**src/rtl/inference_bram_sequencer.sv**
```systemverilog
// inference_bram_sequencer
//
// Walks BRAM port B from a base address and presents each feature/clause
// word to the Tsetlin inference core. A read of FFFF_FFFF means the producer
// has not written that word yet (hold): the same address is re-read, bounded
// by STALL_MAX consecutive holds. A read of FFFF_FF00 ends the stream and
// kicks the core. Data words beyond MAX_WORDS abort the run. When the core
// reports done, the per-image predicted classes are latched.
//
// State table:
//   state   | meaning
//   IDLE    | after reset, waiting for i_start
//   ISSUE   | o_enb high, BRAM samples o_addrb
//   EVAL    | i_doutb valid, classify hold / end / data
//   COMPUTE | core running, waiting for i_core_done
//   DONE    | o_predicted_class valid, o_result_ready held high
//   ERROR   | run aborted (stall timeout or word overflow), o_error held high
//
// Ports:
//   i_clock, i_reset        single clock, synchronous active-high reset
//   i_start, i_base_addr    run request and byte start address (bits [1:0] ignored)
//   o_addrb..o_rstb, i_doutb BRAM port B (read-only use, 1-cycle read latency)
//   o_word_*                one-cycle strobe and fields of an accepted data word
//   o_core_start, i_core_done, i_core_class  inference core handshake
//   o_predicted_class, o_result_ready        latched results
//   o_busy, o_word_count, o_error            status

module inference_bram_sequencer #(
    parameter int CLAUSE_LEN = 9,
    parameter int CLASS_LEN  = 4,
    parameter int IMAGES     = 8,
    parameter int MAX_WORDS  = 1024,
    parameter int STALL_MAX  = 4096
) (
    input  logic                        i_clock,
    input  logic                        i_reset,
    input  logic                        i_start,
    input  logic [31:0]                 i_base_addr,
    output logic [31:0]                 o_addrb,
    output logic                        o_enb,
    output logic [3:0]                  o_web,
    output logic [31:0]                 o_dinb,
    output logic                        o_rstb,
    input  logic [31:0]                 i_doutb,
    output logic                        o_word_valid,
    output logic [7:0]                  o_word_data,
    output logic [CLASS_LEN-1:0]        o_word_class,
    output logic [CLAUSE_LEN-1:0]       o_word_clause,
    output logic                        o_core_start,
    input  logic                        i_core_done,
    input  logic [IMAGES*CLASS_LEN-1:0] i_core_class,
    output logic [IMAGES*CLASS_LEN-1:0] o_predicted_class,
    output logic                        o_result_ready,
    output logic                        o_busy,
    output logic [15:0]                 o_word_count,
    output logic                        o_error
);

    localparam int          SW       = $clog2(STALL_MAX + 1);
    localparam logic [31:0] HOLD_WORD = 32'hFFFF_FFFF;
    localparam logic [31:0] END_WORD  = 32'hFFFF_FF00;

    typedef enum logic [2:0] {
        S_IDLE,
        S_ISSUE,
        S_EVAL,
        S_COMPUTE,
        S_DONE,
        S_ERROR
    } state_t;

    state_t                        r_state;
    logic [31:0]                   r_addrb;
    logic                          r_enb;
    logic                          r_word_valid;
    logic [7:0]                    r_word_data;
    logic [CLASS_LEN-1:0]          r_word_class;
    logic [CLAUSE_LEN-1:0]         r_word_clause;
    logic                          r_core_start;
    logic [IMAGES*CLASS_LEN-1:0]   r_predicted_class;
    logic                          r_result_ready;
    logic                          r_busy;
    logic [15:0]                   r_word_count;
    logic                          r_error;
    logic [SW-1:0]                 r_stall_cnt;

    logic [SW-1:0]                 w_stall_next;
    logic                          w_unused;

    assign w_stall_next = r_stall_cnt + 1'b1;
    // Address alignment bits and the gap between clause and data fields are don't-care.
    assign w_unused     = ^{i_base_addr[1:0], i_doutb[18:8]};

    always_ff @(posedge i_clock) begin
        if (i_reset) begin
            r_state           <= S_IDLE;
            r_addrb           <= '0;
            r_enb             <= 1'b0;
            r_word_valid      <= 1'b0;
            r_word_data       <= '0;
            r_word_class      <= '0;
            r_word_clause     <= '0;
            r_core_start      <= 1'b0;
            r_predicted_class <= '0;
            r_result_ready    <= 1'b0;
            r_busy            <= 1'b0;
            r_word_count      <= '0;
            r_error           <= 1'b0;
            r_stall_cnt       <= '0;
        end else begin
            // Strobes are single-cycle unless re-asserted below.
            r_word_valid <= 1'b0;
            r_core_start <= 1'b0;
            case (r_state)
                S_IDLE, S_DONE, S_ERROR: begin
                    if (i_start) begin
                        r_addrb        <= {i_base_addr[31:2], 2'b00};
                        r_word_count   <= '0;
                        r_stall_cnt    <= '0;
                        r_result_ready <= 1'b0;
                        r_error        <= 1'b0;
                        r_enb          <= 1'b1;
                        r_busy         <= 1'b1;
                        r_state        <= S_ISSUE;
                    end
                end
                S_ISSUE: begin
                    r_enb   <= 1'b0;
                    r_state <= S_EVAL;
                end
                S_EVAL: begin
                    if (i_doutb == HOLD_WORD) begin
                        r_stall_cnt <= w_stall_next;
                        if (w_stall_next == SW'(STALL_MAX)) begin
                            r_error <= 1'b1;
                            r_busy  <= 1'b0;
                            r_state <= S_ERROR;
                        end else begin
                            r_enb   <= 1'b1;
                            r_state <= S_ISSUE;
                        end
                    end else if (i_doutb == END_WORD) begin
                        r_core_start <= 1'b1;
                        r_state      <= S_COMPUTE;
                    end else if (r_word_count == 16'(MAX_WORDS)) begin
                        r_error <= 1'b1;
                        r_busy  <= 1'b0;
                        r_state <= S_ERROR;
                    end else begin
                        r_word_valid  <= 1'b1;
                        r_word_data   <= i_doutb[7:0];
                        r_word_class  <= i_doutb[31:28];
                        r_word_clause <= i_doutb[27:19];
                        r_word_count  <= r_word_count + 16'd1;
                        r_addrb       <= r_addrb + 32'd4;
                        r_stall_cnt   <= '0;
                        r_enb         <= 1'b1;
                        r_state       <= S_ISSUE;
                    end
                end
                S_COMPUTE: begin
                    if (i_core_done) begin
                        r_predicted_class <= i_core_class;
                        r_result_ready    <= 1'b1;
                        r_busy            <= 1'b0;
                        r_state           <= S_DONE;
                    end
                end
                default: begin
                    r_state <= S_IDLE;
                end
            endcase
        end
    end

    assign o_addrb           = r_addrb;
    assign o_enb             = r_enb;
    assign o_web             = 4'b0000;
    assign o_dinb            = 32'd0;
    assign o_rstb            = 1'b0;
    assign o_word_valid      = r_word_valid;
    assign o_word_data       = r_word_data;
    assign o_word_class      = r_word_class;
    assign o_word_clause     = r_word_clause;
    assign o_core_start      = r_core_start;
    assign o_predicted_class = r_predicted_class;
    assign o_result_ready    = r_result_ready;
    assign o_busy            = r_busy;
    assign o_word_count      = r_word_count;
    assign o_error           = r_error;

endmodule
```
**config.mk**
```make
export PLATFORM = ihp-sg13g2
export DESIGN_NAME = inference_bram_sequencer
export DESIGN_NICKNAME = d
export VERILOG_FILES = /design/src/rtl/inference_bram_sequencer.sv
export SDC_FILE = /design/constraint.sdc
export NUM_CORES = 1
export LEC_CHECK = 0
export BUFFER_PORTS_ARGS = -buffer_cell sg13g2_buf_4
export CAP_MARGIN = 15
export CORE_MARGIN = 24
export CORE_UTILIZATION = 58
export CTS_BUF_LIST = sg13g2_buf_2
export DETAILED_ROUTE_END_ITERATION = 12
export HOLD_SLACK_MARGIN = 0.15
export PLACE_DENSITY = 0.9
export SYNTH_ARGS = -nofsm -noshare
export SYNTH_HDL_FRONTEND = slang
export SYNTH_SLANG_ARGS = --single-unit
```
**constraint.sdc**
```tcl
create_clock -name i_clock -period 3.2 [get_ports i_clock]
set_input_delay 0.16 -clock i_clock [delete_from_list [all_inputs] [get_ports i_clock]]
set_output_delay 0.16 -clock i_clock [all_outputs]
set_load 0.03 [all_outputs]
```
-- Word-level counts from Yosys, hierarchy flattened
Index checks and enable logic that the tools add are counted.
- register bits: 123
- add/subtract/negate cells: 3
- eq/ne operators: 19
- mux-type cells: 44
- bitwise operators: 4
- reduce and logical (&&, ||, !) cells: 17
- operators with widths (cell ; count):
    $mux 32 ; 4
    $eq 32x32->1 const B ; 2
    $mux 16 ; 4
    $pmux 32 s2 ; 1
    $mux 13 ; 4
    $add 32x3->32 const B ; 1
    $pmux 16 s2 ; 1
    $pmux 13 s2 ; 1
    $mux 1 ; 18
    $mux 3 ; 6
    $add 16x1->16 const B ; 1
    $eq 16x11->1 const B ; 1
    $ne 3x3->1 const B ; 5
    $reduce_and 5->1 ; 3
    $add 13x1->13 const B ; 1
    $eq 13x13->1 const B ; 1
    $pmux 3 s4 ; 1
    $ne 2x2->1 const B ; 5
    $reduce_and 4->1 ; 2
    $eq 3x2->1 const B ; 2
    $eq 3x3->1 const B ; 2
    $pmux 1 s3 ; 2
    $reduce_and 6->1 ; 1
    $reduce_bool 3->1 ; 2
    other kinds (9) ; 16

-- Logic depth before layout (Yosys ltp)
Gate-level depths: netlist (run 1).
- word-level depth: 5
- mapped depth: 10
- mapped depth without buffers: 6

-- Worst setup path after synthesis (run 1)
No wires, ideal clock.
- path type: reg-to-reg
- start point: reg r_word_count[11], in the netlist o_word_count[11]
- end point: reg r_word_clause[0], in the netlist o_word_clause[0]
- arrival: 1271 ps
- data required time: 3074 ps
- path slack: 1803 ps
- cell stages (with the launch flop): 10
- buffers on the path: 3
- cell sequence: dfrbpq_1 nor4_2 nand4_1 o21ai_1 buf_2 nand2b_1 buf_2 buf_4 nand2_1 a21oi_1
- word-level cells in the longest chain between the ends: 3
- ends and longest elaborated chain (what ; RTL line ; text):
    start, declared ; 83 ; logic [15:0] r_word_count;
    start signal, assigned ; 154 ; r_word_count <= r_word_count + 16'd1;
    $eq 16x11->1 ; 145 ; end else if (r_word_count == 16'(MAX_WORDS)) begin
    $not 1->1 (no line) ; n/a ;
    $reduce_and 4->1 (no line) ; n/a ;
    end signal, assigned ; 153 ; r_word_clause <= i_doutb[27:19];
    end, declared ; 78 ; logic [CLAUSE_LEN-1:0] r_word_clause;
No other way between the ends.
A chain may end at the register's enable or synchronous reset.

-- Worst setup path in the final report (run 1)
- start point: reg r_state[2]
- end point: reg r_word_data[5], in the netlist o_word_data[5]
- word-level cells in the longest chain between the ends: 2
- ends and longest elaborated chain (what ; RTL line ; text):
    start, declared ; 72 ; state_t r_state;
    start signal, assigned ; 96 ; r_state <= S_IDLE;
    start signal, assigned ; 124 ; r_state <= S_ISSUE;
    start signal, assigned ; 129 ; r_state <= S_EVAL;
    $eq 3x2->1 ; 114 ; case (r_state)
    $reduce_and 4->1 (no line) ; n/a ;
    end signal, assigned ; 151 ; r_word_data <= i_doutb[7:0];
    end, declared ; 76 ; logic [7:0] r_word_data;
No other way between the ends.

==> qor.txt, run 1 <==
Area Overhead vs Synth = 45.42%
compound-cell area share of the yosys netlist = 16.86%
die area = 38,240 µm²
Final Wtd Congestion = 0.6004
Total GRT Usage = 14.28%
clock sink count = 121
Multi-input gate area = 5625 µm²
final wirelength = 41,950 µm
Setup WS pre-CTS = 1.064 ns
core area = 21,170 µm²
Final Worst Setup Slack = 0.7500 ns
initial DRC count = 797
Max VDD drop = 3.546 mV
fin area = 18,360 µm²
register area = 5928 µm²
Hold-fix buffers, CTS = 98
Critical Path RT = 3.52 ns
P_leak = 342.5 nW
critical path type = register to register
Post-synth top cells = nand2_1, dfrbpq_1, a21oi_1
count of buffers from port buffering = 202
max-fanout violation count = 1
largest net degree at the start of global routing = 17
n_taps = 0
die extent in x = 195.6 µm
CTS clock-pin slew for the worst setup and hold paths = 0.06 ns
synthesized area per cell = 14.80 µm²
Nets = 1,423
top-count cell post-synth = nand2_1
DR WL Metal3 = 15,790 µm
Tightest Pin Transition = 0.7185 ns
CTS Buf Count = 49
mux contribution to synthesized area = 0.7184%
Top FF cell, synth = dfrbpq_1
post-synthesis sequential area ratio = 46.94%
final worst path period share = 76.56%
Ports = 244
first-pass GRT wire length = 61,850 µm
first drt pass iteration count = 4
overall power = 3.395 mW
outcome = complete, but fails checks
Fill cells = 668
synth warn = 1
post-cts resize count = 0
Worst setup EP type = register
Root Driver = buf_2
CP Cell Sequence = nand2b_1 > nor2_1 > o21ai_1 > nor2b_1 > buf_1 > nand2_1 > a21oi_1 > dlygate4sd3_1
Via density = 6.319
antenna violations before repair = 0
DR WL/cell = 31.59 µm
delay-heaviest family, CP = simple AND/OR/NAND/NOR gates
number of global-route vias before repair = 7,898
number of core rows = 38
main combinational cell family by area after synthesis = simple AND/OR/NAND/NOR gates
Max Slew Vio Count = 0
postcts setup bufs = 0
Inserted Diodes = 0
RSZ-0062 raised after global routing = false
setup violators final = 0
max incr delay on CP = 0.40 ns
minimum clock period = 2.450 ns
DR top layer = Metal5
synth top area cells = dfrbpq_1, nand2_1, a21oi_1
Starting Density = 59.66%
CTS HTree Levels = 5
Max-Cap Viols = 0
worst hold slack = 0.1821 ns
maximum fanout along the worst path = 8
slew margin rel. = 71.34%
xor/xnor share of the synthesized area = 0.6897%
top-area cell type share of the netlist area = 46.94%
Slowest-stage cell, CP = nor2b_1
area post-placement = 16,280 µm²
failing checks = max-fanout violations
layout cell share with drive strength beyond 1 = 19.73%
Synth Register Bits = 121
DRC Markers = 0
GRT Residual Overflow = 0
Max Buffers Root-to-Sink = 3
WP data arrival = 2.77 ns
Distinct cells, synth = 35
power per standard cell area = 184.9 nW/µm²
Routed Antenna Nets = 0
largest area contributor in the netlist = dfrbpq_1
FMAX = 408.2 MHz
DP HPWL = 25,420 µm
setup TNS = 0 ns
Critical Path Start Type = register
Cells after Synth = 853
Hold Crit Class = input port to register
synthesized cell area = 12,630 µm²
Clk Latency, worst-skew pair = 0.45 ns
die height = 195.6 µm
Simple-Gate Fraction of Synth Area = 26.27%
CTS tree = built
via count = 8,391
Final Hold Vio Count = 0
DRT Metal2 WL = 21,680 µm
Buf/Inv on CP = 2
Clock Skews = 0.02762 ns
Metal4 WL post-DR = 4432 µm
path summary, 6_finish.rpt:
check             depth (start not counted)        endpoint           start  slack [ns]
hold reg to reg                           2  o_word_data[1]  o_word_data[1]        0.31
setup reg to reg                          8  o_word_data[5]      r_state[2]        0.75
setup / recovery                          8  o_word_data[5]      r_state[2]        0.75
hold / removal                            7  r_stall_cnt[8]     i_doutb[13]        0.18
area by class of cell:
| cell class | count | share of cell area (%) |
|---|---|---|
| multi-input cells | 595 | 30.63 |
| clock inverters | 7 | 0.2075 |
| tie cells | 160 | 6.324 |
| repair buffers | 362 | 27.13 |
| flip-flops and latches | 121 | 32.28 |
| clock buffers | 49 | 2.421 |
| inverters | 34 | 1.008 |
per-layer routing:
layer   global-route usage, %  up-vias
Metal1                      -     3781
Metal5               0.009032        -
Metal3                  18.46      659
Metal4                  2.005       16
Metal2                  39.26     3935
tightest hold or removal path, stage by stage:
cell,delay (ns)
buf_4,0.06
nand4_1,0.05
nor4_2,0.07
nand2_1,0.06
nor3_1,0.09
o21ai_1,0.05
a21oi_1,0.05
state kept, by name (all words and copies together) (netlist names):
| name | cells |
|---|---|
| r_stall_cnt | 13 |
| o_word_class | 4 |
| r_state | 3 |
| o_word_count | 16 |
| o_addrb | 30 |
| o_word_valid | 1 |
| o_busy | 1 |
| o_word_clause | 9 |
| o_predicted_class | 32 |
| o_error | 1 |
| o_word_data | 8 |
| o_result_ready | 1 |
| o_enb | 1 |
| o_core_start | 1 |
kinds of logic after synthesis:
group	count (synthesis)
AO/OA/AOI/OAI	213
XOR/XNOR	6
buffers and inverters	135
flip-flops	121
multiplexers	5
other	2
AND/OR/NAND/NOR	371
where the power goes:
group          switching (mW)  internal (mW)  total, mW
combinational           0.272          0.223      0.495
sequential             0.0417           2.10       2.14
clock                   0.452          0.308      0.760
total                   0.766           2.63       3.40
per-stage QoR:
step / instances / util, %
global route: 1328 / 86.76
finish: 1328 / 86.76
global placement: 1174 / 76.92
CTS: 1328 / 86.76
detailed placement: 1174 / 76.92
floorplan: 1011 / -
cell usage in the layout, fill, tap and decap left out, types with 8 or more instances in the layout:
| cell type | Yosys | routed |
|---|---|---|
| inv_1 | 34 | 41 |
| and2_1 | 30 | 30 |
| nand2b_1 | 22 | 22 |
| buf_2 | 13 | 49 |
| a21o_1 | 30 | 30 |
| buf_4 | 9 | 202 |
| a21oi_1 | 103 | 103 |
| nand3_1 | 23 | 23 |
| nor3_1 | 17 | 17 |
| nor4_2 | 8 | 8 |
| o21ai_1 | 55 | 55 |
| a221oi_1 | 12 | 12 |
| nor2_1 | 39 | 39 |
| nand4_1 | 23 | 23 |
| dfrbpq_1 | 121 | 121 |
| tiehi | 1 | 121 |
| nor4_1 | 18 | 18 |
| a22oi_1 | 13 | 13 |
| nand2_1 | 153 | 153 |
| tielo | 1 | 39 |
| dlygate4sd3_1 | 0 | 98 |
| buf_1 | 77 | 62 |
Note: power is estimated with default switching activity, not from simulation.
==> run 2: changes to the inputs <==
--- a/config.mk
+++ b/config.mk
@@ -5,14 +5,15 @@
 export SDC_FILE = /design/constraint.sdc
 export NUM_CORES = 1
 export LEC_CHECK = 0
+export ABC_AREA = 1
 export BUFFER_PORTS_ARGS = -buffer_cell sg13g2_buf_4
 export CAP_MARGIN = 15
 export CORE_MARGIN = 24
-export CORE_UTILIZATION = 58
+export CORE_UTILIZATION = 52
 export CTS_BUF_LIST = sg13g2_buf_2
 export DETAILED_ROUTE_END_ITERATION = 12
 export HOLD_SLACK_MARGIN = 0.15
-export PLACE_DENSITY = 0.9
+export PLACE_DENSITY = 0.83
 export SYNTH_ARGS = -nofsm -noshare
 export SYNTH_HDL_FRONTEND = slang
 export SYNTH_SLANG_ARGS = --single-unit
==> constraint.sdc (replaced) <==
create_clock -name i_clock -period 2.6 [get_ports i_clock]
set_input_delay 0.13 -clock i_clock [delete_from_list [all_inputs] [get_ports i_clock]]
set_output_delay 0.13 -clock i_clock [all_outputs]
set_load 0.03 [all_outputs]
==> qor.txt, run 2 <==
core area = 21,100 µm² (-0.33%)
critical path type = input port to register
DRT Metal2 WL = 18,230 µm (-16%)
Hold Crit Class = input port to register
RSZ-0062 raised after global routing = true
setup violators final = 0 (unchanged)
Hold Path Sink = o_word_class[2]
Fill cells = 800 (+20%)
Most Used Layer, Global Route = Metal2
Worst R2R Path Depth = 15 (+7)
largest net degree at the start of global routing = 17 (unchanged)
number of core rows = 38 (unchanged)
DRC Markers = 0 (unchanged)
Critical R2R Launch = o_addrb[3]
clock sink count = 121 (unchanged)
Clk Latency, worst-skew pair = 0.41 ns (-0.04 ns)
Max-Cap Viols = 0 (unchanged)
Final Wtd Congestion = 0.6394 (+6.5%)
FMAX = 406.0 MHz
CP Cell Sequence = dlygate4sd3_1 > buf_4 > inv_1 > nor3_1 > nand4_1 > nor4_2 > dlygate4sd3_1 > nand3_1 > nor2_1 > inv_1 > o21ai_1 > buf_1 > a22oi_1 > dlygate4sd3_1 > a21oi_1
Top FF cell, synth = dfrbpq_1
Via density = 5.240 (-17%)
Slowest-stage cell, CP = dlygate4sd3_1
max-fanout violation count = 1 (unchanged)
Total GRT Usage = 11.14% (-3.1 points)
CTS clock-pin slew for the worst setup and hold paths = 0.05 ns (about the same)
Max VDD drop = 6.193 mV (+75%)
CTS Buf Count = 49 (unchanged)
die area = 38,140 µm² (-0.26%)
die extent in x = 195.3 µm (-0.13%)
WP data arrival = 2.74 ns (-0.03 ns)
outcome = complete, but fails checks
DP HPWL = 23,040 µm (-9.4%)
GRT Residual Overflow = 0 (unchanged)
Inserted Diodes = 0 (unchanged)
first drt pass iteration count = 5 (+1)
Nets = 1,357 (-4.6%)
most used cell, CP = dlygate4sd3_1
failing checks = max-fanout violations
Max Buffers Root-to-Sink = 3 (unchanged)
die height = 195.3 µm (-0.13%)
Critical path origin = i_doutb[28]
top-count cell post-synth = a21oi_1
CTS HTree Levels = 5 (unchanged)
Max Slew Vio Count = 0 (unchanged)
most common cell after layout, fill and taps aside = buf_4
dpl cells = 1,115 (-5.0%)
most frequent cells in the layout = buf_4, a21oi_1, dfrbpq_1, tiehi, inv_1
first-pass GRT wire length = 48,280 µm (-22%)
largest area contributor in the netlist = dfrbpq_1
Non-Filler Instances = 1,262 (-5.0%)
final core occ = 81.63% (-5.1 points)
final worst path period share = 94.73%
Starting Density = 53.48% (-6.2 points)
max FFs per register = 32 (unchanged)
Critical Path Start Type = input port
Metal3 Track Usage GR = 15.25% (-3.2 points)
minimum clock period = 2.463 ns
CTS tree = built
GR Util Metal4 = 0.5515% (-1.5 points)
synthesized area per cell = 14.54 µm² (-1.8%)
Area Overhead vs Synth = 52.63%
slew margin rel. = 88.26% (+17 points)
P_leak = 388.3 nW (+13%)
worst reg-to-reg setup slack = 0.17 ns (-0.58 ns)
Min-Delay Path Depth = 4 (-3)
Cells after Synth = 776 (-9.0%)
power per standard cell area = 247.8 nW/µm² (+34%)
Ports = 244 (unchanged)
post-synthesis sequential area ratio = 52.53% (+5.6 points)
reg2reg end = o_addrb[29]
synthesized cell area = 11,280 µm² (-11%)
Root Driver = buf_2
Post-synth top cells = a21oi_1, dfrbpq_1, inv_1
top-area cell type share of the netlist area = 52.53% (+5.6 points)
Routed Antenna Nets = 0 (unchanged)
overall power = 4.267 mW (+26%)
Setup WS pre-CTS = 0.1675 ns (-0.8961 ns)
Critical Path RT = 2.88 ns (-0.64 ns)
Tightest Pin Transition = 0.2944 ns (-0.4241 ns)
Clock Skews = 0.02451 ns (-0.003107 ns)
n_taps = 0 (unchanged)
Synth Register Bits = 121 (unchanged)
max incr delay on CP = 0.44 ns (+0.04 ns)
count of buffers from port buffering = 202 (unchanged)
number of global-route vias before repair = 6,589 (-17%)
synth warn = 1 (unchanged)
layout cell share with drive strength beyond 1 = 21.24% (+1.5 points)
final wirelength = 32,340 µm (-23%)
Final Hold Vio Count = 0 (unchanged)
maximum fanout along the worst path = 8 (unchanged)
via count = 6,613 (-21%)
setup TNS = 0 ns (unchanged)
initial DRC count = 467 (-41%)
Distinct cells, synth = 28 (-20%)
Metal4 WL post-DR = 1615 µm (-64%)
DR WL/cell = 25.62 µm (-19%)
antenna violations before repair = 0 (unchanged)
synth top area cells = dfrbpq_1, a21oi_1, o21ai_1
Final Worst Setup Slack = 0.1370 ns (-0.6130 ns)
Worst setup EP type = register
DR WL Metal3 = 12,470 µm (-21%)
Hold Crit Start = i_doutb[30]
Metal2 Use GR = 30.57% (-8.7 points)
[run 2: per-stage QoR]
step | instance area, µm² | hold slack (ns)
2_1_floorplan | 12430 | 0.2292
3_3_place_gp | 15220 | 0.2782
3_5_place_dp | 15220 | 0.2812
4_1_cts | 17170 | 0.2618
5_1_grt | 17220 | 0.2225
6_report | 17220 | 0.2790
[run 2: how the worst max path moves through the flow]
| stage | endpoint | slack, ns | cells past startpoint |
|---|---|---|---|
| finish | o_addrb[29] | 0.14 | 15 |
| global route | o_word_count[13] | -0.04 | 23 |
| CTS | o_word_count[13] | 0.03 | 23 |
| detailed placement | o_addrb[28] | 0.17 | 14 |
| global placement | o_addrb[28] | 0.21 | 14 |
| floorplan | o_addrb[28] | 0.20 | 14 |
[run 2: routing by layer]
metal   up-vias  share of wire, %
Metal1     3429                 -
Metal2     2963                56
Metal3      219                39
Metal4        2               5.0
Metal5        -             0.087
[run 2: repair_timing]
action / CTS / global route
setup buffers: 0 / 1
endpoints found under the hold margin: 102 / 0
hold buffers: 90 / 0
setup endpoints to repair: 0 / 50
gates resized for setup: 0 / 5
[run 2: critical path: cells and delay by family]
family,cells,cell delay (ns)
compound gates,3,0.27
buf+inv,7,1.64
simple gates,5,0.71
[run 2: logic make-up (layout without fill, tap and decap cells)]
group / Yosys count / after routing / share of synthesized area [%]
simple gates: 226 / 226 / 17.27
compound gates: 226 / 226 / 18.43
flops: 121 / 121 / 52.53
other cells: 2 / 160 / 0.1286
buf+inv: 194 / 522 / 10.74
xor+xnor: 7 / 7 / 0.9005
[run 2: final cells by class]
| type | instances | area [µm²] | share of cell area, % |
|---|---|---|---|
| tie | 160 | 1161 | 6.743 |
| clock inverter | 7 | 38.10 | 0.2212 |
| multi-input combinational | 459 | 4159 | 24.15 |
| inverter | 113 | 615.1 | 3.571 |
| timing repair buffer | 353 | 4877 | 28.32 |
| clock buffer | 49 | 444.5 | 2.581 |
| sequential | 121 | 5928 | 34.42 |
[run 2: power by group]
group / switching, mW / total [mW] / internal [mW]
Sequential: 0.0581 / 2.69 / 2.63
Combinational: 0.384 / 0.695 / 0.311
Clock: 0.509 / 0.886 / 0.377
Total: 0.950 / 4.27 / 3.32
